## src/rtl/seg_scan_driver.sv

```systemverilog
// rtl/seg_scan_driver.sv - six-digit multiplexed seven-segment driver for two register taps; SEG_DECIMAL_EN selects decimal display
module seg_scan_driver #(
    parameter int DATA_W = 8,
    parameter int SCAN_W = 16
) (
    input  logic              clk,
    input  logic              rst,
    input  logic [DATA_W-1:0] in0,
    input  logic [DATA_W-1:0] in1,
    input  logic              freeze,
    output logic [5:0]        an,
    output logic [6:0]        seg,
    output logic              busy
);

`ifdef SEG_DECIMAL_EN
    localparam logic [5:0] BLANK_RST = 6'b110110;
`else
    localparam logic [5:0] BLANK_RST = 6'b100100;
`endif

    logic [DATA_W-1:0] snap0_q, snap0_d;
    logic [DATA_W-1:0] snap1_q, snap1_d;
    logic [SCAN_W-1:0] pre_q, pre_d;
    logic [2:0]        idx_q, idx_d;
    logic [5:0][3:0]   dig_q, dig_d;
    logic [5:0]        blank_q, blank_d;
    logic [5:0]        an_q, an_d;
    logic [6:0]        seg_q, seg_d;
    logic              busy_w;
    logic              load_w;

    function automatic logic [6:0] glyph(input logic [3:0] v);
        logic [6:0] g;
        case (v)
            4'h0:    g = 7'b1000000;
            4'h1:    g = 7'b1111001;
            4'h2:    g = 7'b0100100;
            4'h3:    g = 7'b0110000;
            4'h4:    g = 7'b0011001;
            4'h5:    g = 7'b0010010;
            4'h6:    g = 7'b0000010;
            4'h7:    g = 7'b1111000;
            4'h8:    g = 7'b0000000;
            4'h9:    g = 7'b0010000;
            4'hA:    g = 7'b0001000;
            4'hB:    g = 7'b0000011;
            4'hC:    g = 7'b1000110;
            4'hD:    g = 7'b0100001;
            4'hE:    g = 7'b0000110;
            default: g = 7'b0001110;
        endcase
        return g;
    endfunction

    // Snapshot load decision, prescaler/index advance and registered scan output from the current digit regs
    always_comb begin
        load_w  = !freeze && !busy_w && ((in0 != snap0_q) || (in1 != snap1_q));
        snap0_d = load_w ? in0 : snap0_q;
        snap1_d = load_w ? in1 : snap1_q;
        pre_d   = pre_q + 1'b1;
        idx_d   = idx_q;
        if (pre_q == {SCAN_W{1'b1}}) begin
            idx_d = (idx_q == 3'd5) ? 3'd0 : idx_q + 3'd1;
        end
        if (blank_q[idx_q]) begin
            an_d  = 6'h3F;
            seg_d = 7'h7F;
        end else begin
            an_d  = ~(6'b000001 << idx_q);
            seg_d = glyph(dig_q[idx_q]);
        end
    end

`ifdef SEG_DECIMAL_EN
    localparam int CONV_W = DATA_W + 12;

    logic [CONV_W-1:0] conv0_q, conv0_d, conv1_q, conv1_d;
    logic [CONV_W-1:0] step0, step1;
    logic [14:0]       dec0, dec1;
    logic [2:0]        cnt_q, cnt_d;
    logic              busy_q, busy_d;

    // One double-dabble iteration: add 3 to every BCD nibble >= 5, then shift left
    function automatic logic [CONV_W-1:0] dd_step(input logic [CONV_W-1:0] c);
        logic [CONV_W-1:0] a;
        a = c;
        for (int k = 0; k < 3; k++) begin
            if (a[DATA_W+4*k +: 4] >= 4'd5) begin
                a[DATA_W+4*k +: 4] = a[DATA_W+4*k +: 4] + 4'd3;
            end
        end
        return {a[CONV_W-2:0], 1'b0};
    endfunction

    // Returns {blank_h, blank_t, blank_o, h, t, o} with leading zeros suppressed
    function automatic logic [14:0] dec_digits(input logic [CONV_W-1:0] c);
        logic [3:0] h, t, o;
        h = c[CONV_W-1 -: 4];
        t = c[CONV_W-5 -: 4];
        o = c[CONV_W-9 -: 4];
        return {(h == 4'd0), ((h == 4'd0) && (t == 4'd0)), 1'b0, h, t, o};
    endfunction

    assign busy_w = busy_q;

    // Converter: starts on the load edge, shifts once per cycle, commits all six digits when busy falls
    always_comb begin
        conv0_d = conv0_q;
        conv1_d = conv1_q;
        cnt_d   = cnt_q;
        busy_d  = busy_q;
        dig_d   = dig_q;
        blank_d = blank_q;
        step0   = dd_step(conv0_q);
        step1   = dd_step(conv1_q);
        dec0    = dec_digits(step0);
        dec1    = dec_digits(step1);
        if (busy_q) begin
            conv0_d = step0;
            conv1_d = step1;
            cnt_d   = cnt_q + 3'd1;
            if (cnt_q == 3'd7) begin
                busy_d       = 1'b0;
                dig_d[2:0]   = dec0[11:0];
                dig_d[5:3]   = dec1[11:0];
                blank_d[2:0] = dec0[14:12];
                blank_d[5:3] = dec1[14:12];
            end
        end else if (load_w) begin
            conv0_d = {12'd0, in0};
            conv1_d = {12'd0, in1};
            cnt_d   = 3'd0;
            busy_d  = 1'b1;
        end
    end

    // Converter state registers
    always_ff @(posedge clk) begin
        if (rst) begin
            conv0_q <= '0;
            conv1_q <= '0;
            cnt_q   <= 3'd0;
            busy_q  <= 1'b0;
        end else begin
            conv0_q <= conv0_d;
            conv1_q <= conv1_d;
            cnt_q   <= cnt_d;
            busy_q  <= busy_d;
        end
    end
`else
    assign busy_w = 1'b0;

    // Hex digits follow the snapshots one edge later; slots 2 and 5 stay blank
    always_comb begin
        dig_d   = {4'h0, snap1_q[7:4], snap1_q[3:0], 4'h0, snap0_q[7:4], snap0_q[3:0]};
        blank_d = 6'b100100;
    end
`endif

    // Snapshot, scan and digit registers
    always_ff @(posedge clk) begin
        if (rst) begin
            snap0_q <= '0;
            snap1_q <= '0;
            pre_q   <= '0;
            idx_q   <= 3'd0;
            dig_q   <= '0;
            blank_q <= BLANK_RST;
            an_q    <= 6'h3F;
            seg_q   <= 7'h7F;
        end else begin
            snap0_q <= snap0_d;
            snap1_q <= snap1_d;
            pre_q   <= pre_d;
            idx_q   <= idx_d;
            dig_q   <= dig_d;
            blank_q <= blank_d;
            an_q    <= an_d;
            seg_q   <= seg_d;
        end
    end

    assign an   = an_q;
    assign seg  = seg_q;
    assign busy = busy_w;

endmodule

```

## config.mk

```make
export PLATFORM = ihp-sg13g2
export DESIGN_NAME = seg_scan_driver
export DESIGN_NICKNAME = d
export VERILOG_FILES = /design/src/rtl/seg_scan_driver.sv
export SDC_FILE = /design/constraint.sdc
export NUM_CORES = 1
export LEC_CHECK = 0
export ABC_CLOCK_PERIOD_IN_PS = 3330
export BUFFER_PORTS_ARGS = -buffer_cell sg13g2_buf_2
export CORE_MARGIN = 35
export CORE_UTILIZATION = 50
export CTS_CLUSTER_DIAMETER = 150
export DETAILED_ROUTE_END_ITERATION = 10
export PLACE_DENSITY = 0.72
export SYNTH_ARGS = -nofsm -noshare
export SYNTH_HDL_FRONTEND = slang
export SYNTH_SLANG_ARGS = --single-unit
```

## constraint.sdc

```tcl
create_clock -name clk -period 3.33 [get_ports clk]
set_input_delay 0.4995 -clock clk [delete_from_list [all_inputs] [get_ports clk]]
set_output_delay 0.4995 -clock clk [all_outputs]
set_load 0.01 [all_outputs]
```

* Word-level counts from Yosys, hierarchy flattened
Memory sizes are Yosys's and may differ from the RTL's. A register that Yosys moved wholly into a read port is not among the register bits. Index checks and enable logic that the tools add are counted.
Storage, ports and cells: memories 2, output and inout bits 14, ROM bits 120, register bits after elaboration 65, bits of input ports 19, word-level logic and storage cells 32
Memory list:
- (name not given) | words 16, bits a word 7, read ports 1, clocked after Yosys merged registers in 1, wr ports 0, RTL line 35 | case (v)
- (name not given) | words 8, bits a word 1, read ports 1, clocked after Yosys merged registers in 1, wr ports 0, RTL line 66 | if (blank_q[idx_q]) begin
Cells by class: bitwise operators 1, $lt $le $gt $ge 1, shift-type cells 1, equal/unequal tests 4, add/sub/neg operators 2, reduce and logical (&&, ||, !) cells 4, multiplexer cells 6
Operator list (number):
- $add 16x1->16 const B | 1
- $eq 16x16->1 const B | 1
- $ne 8x8->1 | 2
- $bmux 4 s3 | 1
- $mux 3 | 3
- $not 6->6 | 1
- $shl 1x3->6 const A | 1
- $lt 3x4->1 const B | 1
- $mux 4 | 1
- $add 3x1->3 const B | 1
- $eq 3x3->1 const B | 1
- $reduce_or 2->1 | 1
- $logic_and 1x1->1 | 1
- $logic_not 1->1 | 1
- $logic_or 1x1->1 | 1
- $mux 1 | 1

* Longest topological paths before layout
Gate-level depths: netlist of the first run.
word-level depth 4, depth in mapped cells 9, mapped depth without buffers 6

* Worst setup path before layout of the first run
No wires, ideal clock.
path type input -> register, start point input in1[3], end point register snap1_q[4], data required time 3.212 ns, stages 6, library setup time 0.118 ns, arrival time 1.308 ns, slack 1.904 ns, buffers on the path 1, cell sequence xnor2_1 nand4_1 nor4_1 nor2_1 buf_2 mux2_1
On the way: longest elaborated chain between the ends 3
Ends and longest elaborated chain:
- start: declaration | RTL line 9 | input logic [DATA_W-1:0] in1,
- $ne 8x8->1 | RTL line 58 | load_w = !freeze && !busy_w && ((in0 != snap0_q) || (in1 != snap1_q));
- $logic_or 1x1->1 | RTL line 58
- $logic_and 1x1->1 | RTL line 58
- end signal: assignment | RTL line 175 | snap1_q <= snap1_d;
- end: declaration | RTL line 23 | logic [DATA_W-1:0] snap1_q, snap1_d;
Every way passes these cells. A chain may end at the register's enable or synchronous reset.

* Worst setup path in the final report of the first run
start point register idx_q[2], end point register seg_q[3], in the netlist seg[3]
On the way: longest elaborated chain between the ends 2
Ends and longest elaborated chain:
- start: declaration | RTL line 25 | logic [2:0] idx_q, idx_d;
- start signal: assignment | RTL line 177 | idx_q <= idx_d;
- $bmux 4 s3 | RTL line 71 | seg_d = glyph(dig_q[idx_q]);
- $mux 4 (not written as such) | RTL line 71
- end: declaration | RTL line 29 | logic [6:0] seg_q, seg_d;
Every way passes these cells. The select of a mux whose other input is x is not followed.

==> results of run 1 <==
[where the power goes]
part	switching, W	internal (W)
Sequential	0.00000879	0.00108
Combinational	0.0000431	0.0000436
Clock	0.000220	0.000375
[state kept, by name (all words and copies together) (netlist names), named ones only]
name     flops
dig_q       16
pre_q       16
snap0_q      8
snap1_q      8
seg          7
an           6
idx_q        3
[final cells by class]
class                           count  area (sq um)
Clock buffer                       17           392
Clock inverter                     15          81.6
Fill cell                         574          4030
Inverter                            4          21.8
Multi-Input combinational cell    206          2240
Sequential cell                    65          3180
Tie cell                           66           479
Timing Repair Buffer               47           397
[Yosys cell counts (2+ instances only)]
cell type,n
a22oi_1,4
nor2b_1,42
nand2b_1,3
xnor2_1,24
xor2_1,9
inv_1,4
buf_2,2
buf_4,3
o21ai_1,10
dfrbpq_1,65
nand4_1,8
mux2_1,22
nand3_1,9
buf_8,3
and4_1,2
and2_1,8
and3_1,2
nand2_1,15
a21oi_1,8
nor2_1,29
buf_1,9
or2_1,3
[logic make-up after synthesis]
logic type      after synthesis
buf+inv                      21
simple gates                127
flops                        65
xor+xnor                     33
compound gates               23
mux                          23
other cells                   2
[through the flow]
step | instances | hold slack [ps]
final | 420 | 303
after global routing | 420 | 321
after CTS | 420 | 307
after detailed placement | 388 | 291
after global placement | 388 | 275
after floorplan | 358 | 276
[per-layer routing]
layer / routed length (microns) / vias up / global-route usage, %
Metal1: - / 1195 / -
Metal2: 4300 / 868 / 8.55
Metal3: 3870 / 10 / 6.29
Metal4: 70 / 0 / 0
Metal5: 0 / - / 0
[worst max-delay path by stage]
stage,end,slack (ps),cells past startpoint
CTS,seg[3]$_SDFF_PP1_,1820,8
detailed placement,snap0_q[7]$_SDFFE_PP0P_,1800,7
floorplan,snap1_q[4]$_SDFFE_PP0P_,1900,6
global placement,snap1_q[2]$_SDFFE_PP0P_,1820,7
global route,seg[2]$_SDFF_PP1_,1680,8
finish,seg[3]$_SDFF_PP1_,1800,8
==> results by group, run 1 <==
Floorplan
  • Chip height: 176 microns
  • Ports: 33
  • Core Footprint: 10,800 sq um
  • Die width: 176 microns
  • Rows: 27
  • Initial Util: 52.3%
  • Overall die area: 31,100 sq um
  • TAP cells: 0

Critical path
  • Crit path launch: idx_q[2]$_SDFFE_PP0P_
  • WP data arrival: 1740 ps
  • Critical Path RT: 3550 ps
  • Reg2reg end: seg[3]$_SDFF_PP1_
  • Crit path max fanout: 8
  • Cell family with most CP delay: compound AO/OA/AOI/OAI gates
  • Reg-to-reg startpoint: idx_q[2]$_SDFFE_PP0P_
  • Cell Chain, Critical Path: buf_1 -> nor2b_1 -> a22oi_1 -> o21ai_1 -> buf_1 -> nand2_1 -> o21ai_1 -> a21o_1
  • Max incr delay on CP: 240 ps
  • Critical path endpoint category: flop
  • R2R depth: 8
  • WP buf/inv: 2
  • Slowest cell on crit path: nor2b_1
  • Reg-to-reg setup timing slack: 1800 ps
  • Startpoint types: flop
  • Setup CP Type: reg -> reg

Logic synthesis
  • Predominant post-synthesis flop cell: dfrbpq_1
  • Post-synthesis compound-gate area fraction: 3.88%
  • Count of cell types in the netlist: 32
  • Syn Inst Count: 294
  • Simple-Gate Fraction of Synth Area: 19.9%
  • Yosys warnings: 1
  • Xor-xnor portion of the synthesized cell area: 8.46%
  • Area leader, netlist: dfrbpq_1
  • Mux cell area share after synthesis: 7.40%
  • Yosys top cell area share: 56.3%
  • #FFs+latches synth: 65
  • Register area share after synthesis: 56.3%
  • Largest cells by area after synthesis: dfrbpq_1 (56%), mux2_1 (7.1%), nor2b_1 (6.7%), xnor2_1 (6.2%), nor2_1 (3.7%)
  • Syn Area/Cell: 19.3 sq um
  • Largest family of logic cells by synthesized area: simple AND/OR/NAND/NOR gates
  • Mapped Area: 5660 sq um

Clocking
  • Worst-skew pair later-pin latency: 330 ps
  • Clock sinks: 65
  • Max Root-Sink Buffers: 2
  • H-Tree Level Count: 4
  • Post-CTS Setup Bufs: 0
  • Hold_buf cts: 0
  • Num CTS Buffers: 17
  • Clock slew at reported path FFs: 30 ps
  • Post-CTS resize count: 0
  • CTS tree: done
  • Root Buffer Master: buf_4

Placement
  • RePlAce Congestion: 0.493
  • Port Buffers: 31
  • Final HPWL DP: 6530 microns
  • Dpl cell area: 6330 sq um
  • Place WS: 1800 ps

Routing
  • 1st-iter DRT viols: 103
  • Detailed Routing Iterations Pass 1: 4
  • Routed Antenna Nets: 0
  • Drt wl/cell: 19.6 microns
  • DRC errors left: 0
  • Total Wirelength: 8240 microns
  • Vias per cell: 4.94
  • Via Count: 2,073

Final layout
  • Most used cells in the layout excluding fill and tap cells: dfrbpq_1 (65), tiehi (65), nor2b_1 (42)
  • Share of layout cells above drive strength 1: 12.1%
  • Design area: 6800 sq um
  • Area Growth Syn to Fin: 20.1%
  • Post-layout nets: 426
  • Post-Route Utilization: 62.8%
  • Antenna cells: 0

Hold path
  • Worst hold-check path type: reg -> reg
  • Endpoint, Worst Hold: an[5]$_SDFF_PP1_
  • Hold depth: 1
  • Hold path start: idx_q[2]$_SDFFE_PP0P_

GRT
  • Number of global-route vias before repair: 2,116
  • Tot GR Track Use: 3.66%
  • Initial antenna violation count: 0
  • Pin count of the biggest net entering global routing: 17
  • Gr ovfl total: 0
  • First-pass GRT wire length: 12,900 microns

STA
  • Max-fanout violation count: 1
  • Clk_skew: 3.92 ps
  • Max_slew headroom: 83.5%
  • Min Tclk post-route: 1530 ps
  • Final setup fails: 0
  • Fin. Hold Viols: 0
  • Setup TNS Final: 0 ps
  • Max Clk Rate: 656 MHz
  • Tcrit/Tclk final: 45.8%
  • Worst-Margin Slew: 413 ps
  • Final worst slack: 1800 ps
  • Final slew viol count: 0
  • RSZ-0062 raised after global routing: false

Outcome
  • Status: finished with violations
  • Failing checks: fanout limit

Power and ir drop
  • P_leak: 283 nW
  • Worst vdd ir: 0.00255 V
  • Total Power: 0.00177 W
  • PwrDens: 260 nW/um^2

Job
  • Max_cap viols: 0
No activity file was read; power rests on OpenSTA's default activity.
==> run 2: changes to the inputs <==
- ABC_AREA: unset -> 1
- ABC_CLOCK_PERIOD_IN_PS: 3330 -> 1500
- PLACE_DENSITY: 0.72 -> 0.73
- clock period: 3.33 -> 1.5 ns (I/O delays scaled with it)
==> results by group, run 2 <==
Outcome
  • Status: finished with violations
  • Failing checks: fanout limit

Logic synthesis
  • Largest cells by area after synthesis: dfrbpq_1 (59%), nor2_1 (7.3%), inv_1 (4.5%), o21ai_1 (3.9%), nand2_1 (3.6%)
  • Syn Area/Cell: 16.6 sq um (-14%)
  • #FFs+latches synth: 65 (unchanged)
  • Area leader, netlist: dfrbpq_1
  • Syn Inst Count: 325 (+11%)
  • Most common cell in the netlist: dfrbpq_1
  • Yosys top cell area share: 59.2% (+2.9 points)
  • Mapped Area: 5380 sq um (-4.9%)
  • Count of cell types in the netlist: 27 (-16%)
  • Register area share after synthesis: 59.2% (+2.9 points)
  • Yosys warnings: 1 (unchanged)
  • Post-synth top cells: dfrbpq_1 (65), nor2_1 (54), inv_1 (44), nand2_1 (27), o21ai_1 (23)
  • Predominant post-synthesis flop cell: dfrbpq_1

Final layout
  • Share of layout cells above drive strength 1: 14.8% (+2.7 points)
  • Most common cell after layout, fill and taps aside: tiehi
  • Antenna cells: 0 (unchanged)
  • Area of the multi-input gates: 1850 sq um (-17%)
  • Most used cells in the layout excluding fill and tap cells: tiehi (65), dfrbpq_1 (62), inv_1 (58)
  • Post-Route Utilization: 66.6% (+3.8 points)
  • Post-layout nets: 479 (+12%)
  • Sequential Area: 3190 sq um (+0.17%)
  • Area Growth Syn to Fin: 26.2%
  • Fill count: 535 (-6.8%)
  • Largest regs: dig_q x16, pre_q x16

STA
  • Max_slew headroom: 88.9% (+5.4 points)
  • Final slew viol count: 0 (unchanged)
  • Final setup fails: 0 (unchanged)
  • Worst-Margin Slew: 278 ps (-135 ps)
  • Fin. Hold Viols: 0 (unchanged)
  • Worst hold margin: 89.9 ps (-213 ps)
  • Clk_skew: 3.67 ps (-0.253 ps)
  • Max Clk Rate: 685 MHz (+4.5%)
  • Max-fanout violation count: 1 (unchanged)
  • Tcrit/Tclk final: 97.3% (+51 points)
  • Min Tclk post-route: 1460 ps (-66.2 ps)
  • RSZ-0062 raised after global routing: true
  • Setup TNS Final: 0 ps (unchanged)

Floorplan
  • Ports: 33 (unchanged)
  • Rows: 26 (-3.7%)
  • TAP cells: 0 (unchanged)
  • Chip height: 174 microns (-1.5%)
  • Core Footprint: 10,200 sq um (-5.9%)
  • Overall die area: 30,200 sq um (-3.0%)
  • Initial Util: 52.8% (+0.53 points)
  • Die width: 174 microns (-1.5%)

Critical path
  • Slowest cell on crit path: dfrbpq_2
  • Critical Path Stages: 12 (+4)
  • Cell family with most CP delay: simple AND/OR/NAND/NOR gates
  • Max incr delay on CP: 210 ps (-30 ps)
  • Crit-path most repeated cell: nor3_2
  • Critical Path RT: 1700 ps (-1850 ps)
  • Critical path endpoint category: flop
  • R2R depth: 12 (+4)
  • Crit path max fanout: 5 (-3)
  • Cell Chain, Critical Path: inv_8 -> nor3_2 -> nand4_1 -> nor3_2 -> nand4_1 -> buf_2 -> nor3_2 -> nand2_2 -> buf_1 -> inv_2 -> nor2_2 -> nor3_2
  • Reg-to-reg startpoint: pre_q[2]$_SDFF_PP0_
  • Reg-to-reg setup timing slack: 40 ps (-1760 ps)
  • Setup CP Type: reg -> reg
  • WP buf/inv: 4 (+2)
  • WP data arrival: 1660 ps (-80 ps)
  • Reg2reg end: pre_q[15]$_SDFF_PP0_
  • Startpoint types: flop

Clocking
  • Max Root-Sink Buffers: 2 (unchanged)
  • Root Buffer Master: buf_4
  • CTS tree: done
  • Worst-skew pair later-pin latency: 330 ps (about the same)
  • Clock sinks: 65 (unchanged)
  • Clock slew at reported path FFs: 30 ps (about the same)
  • H-Tree Level Count: 4 (unchanged)
  • Num CTS Buffers: 17 (unchanged)
  • Hold_buf cts: 0 (unchanged)

GRT
  • Number of global-route vias before repair: 2,337 (+10%)
  • Pin count of the biggest net entering global routing: 17 (unchanged)
  • Gr ovfl total: 0 (unchanged)
  • Initial antenna violation count: 0 (unchanged)
  • First-pass GRT wire length: 13,800 microns (+7.3%)
  • Tot GR Track Use: 4.02% (+0.36 points)

Power and ir drop
  • Worst vdd ir: 0.00484 V (+90%)
  • PwrDens: 580 nW/um^2 (+120%)
  • P_leak: 242 nW (-14%)

Routing
  • WL Metal4: 101 microns (+44%)
  • Vias per cell: 4.86 (-1.4%)
  • Detailed Routing Iterations Pass 1: 4 (unchanged)
  • Via Count: 2,301 (+11%)
  • Total Wirelength: 8680 microns (+5.4%)
  • Drt wl/cell: 18.4 microns (-6.4%)
  • DRC errors left: 0 (unchanged)
  • Routed Antenna Nets: 0 (unchanged)
  • WL Metal2: 4570 microns (+6.3%)
  • 1st-iter DRT viols: 134 (+30%)
  • Routed wl Metal3: 4010 microns (+3.7%)

Job
  • Max_cap viols: 0 (unchanged)

Placement
  • Port Buffers: 31 (unchanged)
  • RePlAce Congestion: 0.497 (+0.81%)
  • Final HPWL DP: 6770 microns (+3.6%)

Hold path
  • Hold depth: 2 (+1)
  • Endpoint, Worst Hold: pre_q[14]$_SDFF_PP0_
  • Worst hold-check path type: in -> reg
  • Hold path start: rst
[run 2: per-stage QoR]
step / area [sq um] / power [W] / cells / worst slack (ps)
after floorplan: 5850 / 0.00255 / 389 / 39.5
after global placement: 6240 / 0.00261 / 436 / -10.9
after detailed placement: 6240 / 0.00262 / 436 / -59.0
after CTS: 6720 / 0.00396 / 468 / 45.2
after global routing: 6790 / 0.00407 / 473 / -92.1
final: 6790 / 0.00394 / 473 / 40.9
[run 2: repair_timing]
| item | CTS | global route |
|---|---|---|
| setup endpoints to repair | 0 | 23 |
| setup buffers | 0 | 5 |
| gates resized for setup | 0 | 10 |
[run 2: worst register-to-register path, stage by stage (launching register included)]
cell	delay, ps
dfrbpq_2	210
inv_8	30
nor3_2	100
nand4_1	160
nor3_2	120
nand4_1	100
buf_2	110
nor3_2	160
nand2_2	90
buf_1	90
inv_2	40
nor2_2	30
nor3_2	80
[run 2: cell type report]
| class | count | area share [%] |
|---|---|---|
| inverters | 45 | 3.82 |
| clock inverters | 15 | 1.20 |
| multi-input cells | 200 | 27.3 |
| clock buffers | 17 | 5.77 |
| flip-flops and latches | 65 | 47.0 |
| tie cells | 66 | 7.06 |
| repair buffers | 65 | 7.86 |
[run 2: per-layer routing]
layer	vias to the layer above	track usage, %	share of wire, %
Metal1	1318	-	-
Metal5	-	0	0
Metal2	961	9.48	53
Metal4	0	0	1.2
Metal3	22	6.85	46
[run 2: how the worst max path moves through the flow]
stage,startpoint,end,slack (ps)
finish,pre_q[2]$_SDFF_PP0_,pre_q[15]$_SDFF_PP0_,40
global route,pre_q[2]$_SDFF_PP0_,idx_q[2]$_SDFFE_PP0P_,-90
CTS,snap0_q[0]$_SDFFE_PP0P_,snap1_q[0]$_SDFFE_PP0P_,50
detailed placement,in1[2],snap1_q[0]$_SDFFE_PP0P_,-60
global placement,in1[2],snap1_q[5]$_SDFFE_PP0P_,-10
floorplan,pre_q[2]$_SDFF_PP0_,idx_q[2]$_SDFFE_PP0P_,40
[run 2: logic make-up (layout without fill, tap and decap cells)]
group	count (synthesis)	in the layout	share of synthesized area (%)
simple gates	136	136	21.4
flops	65	65	59.2
buf+inv	58	142	6.57
compound gates	49	49	8.49
xor+xnor	15	15	4.05
other cells	2	66	0.270
[run 2: report_power, final]
group,internal (W),switching [W]
Combinational,0.0000725,0.000114
Clock,0.000833,0.000507
Sequential,0.00239,0.0000188
Total,0.00330,0.000640
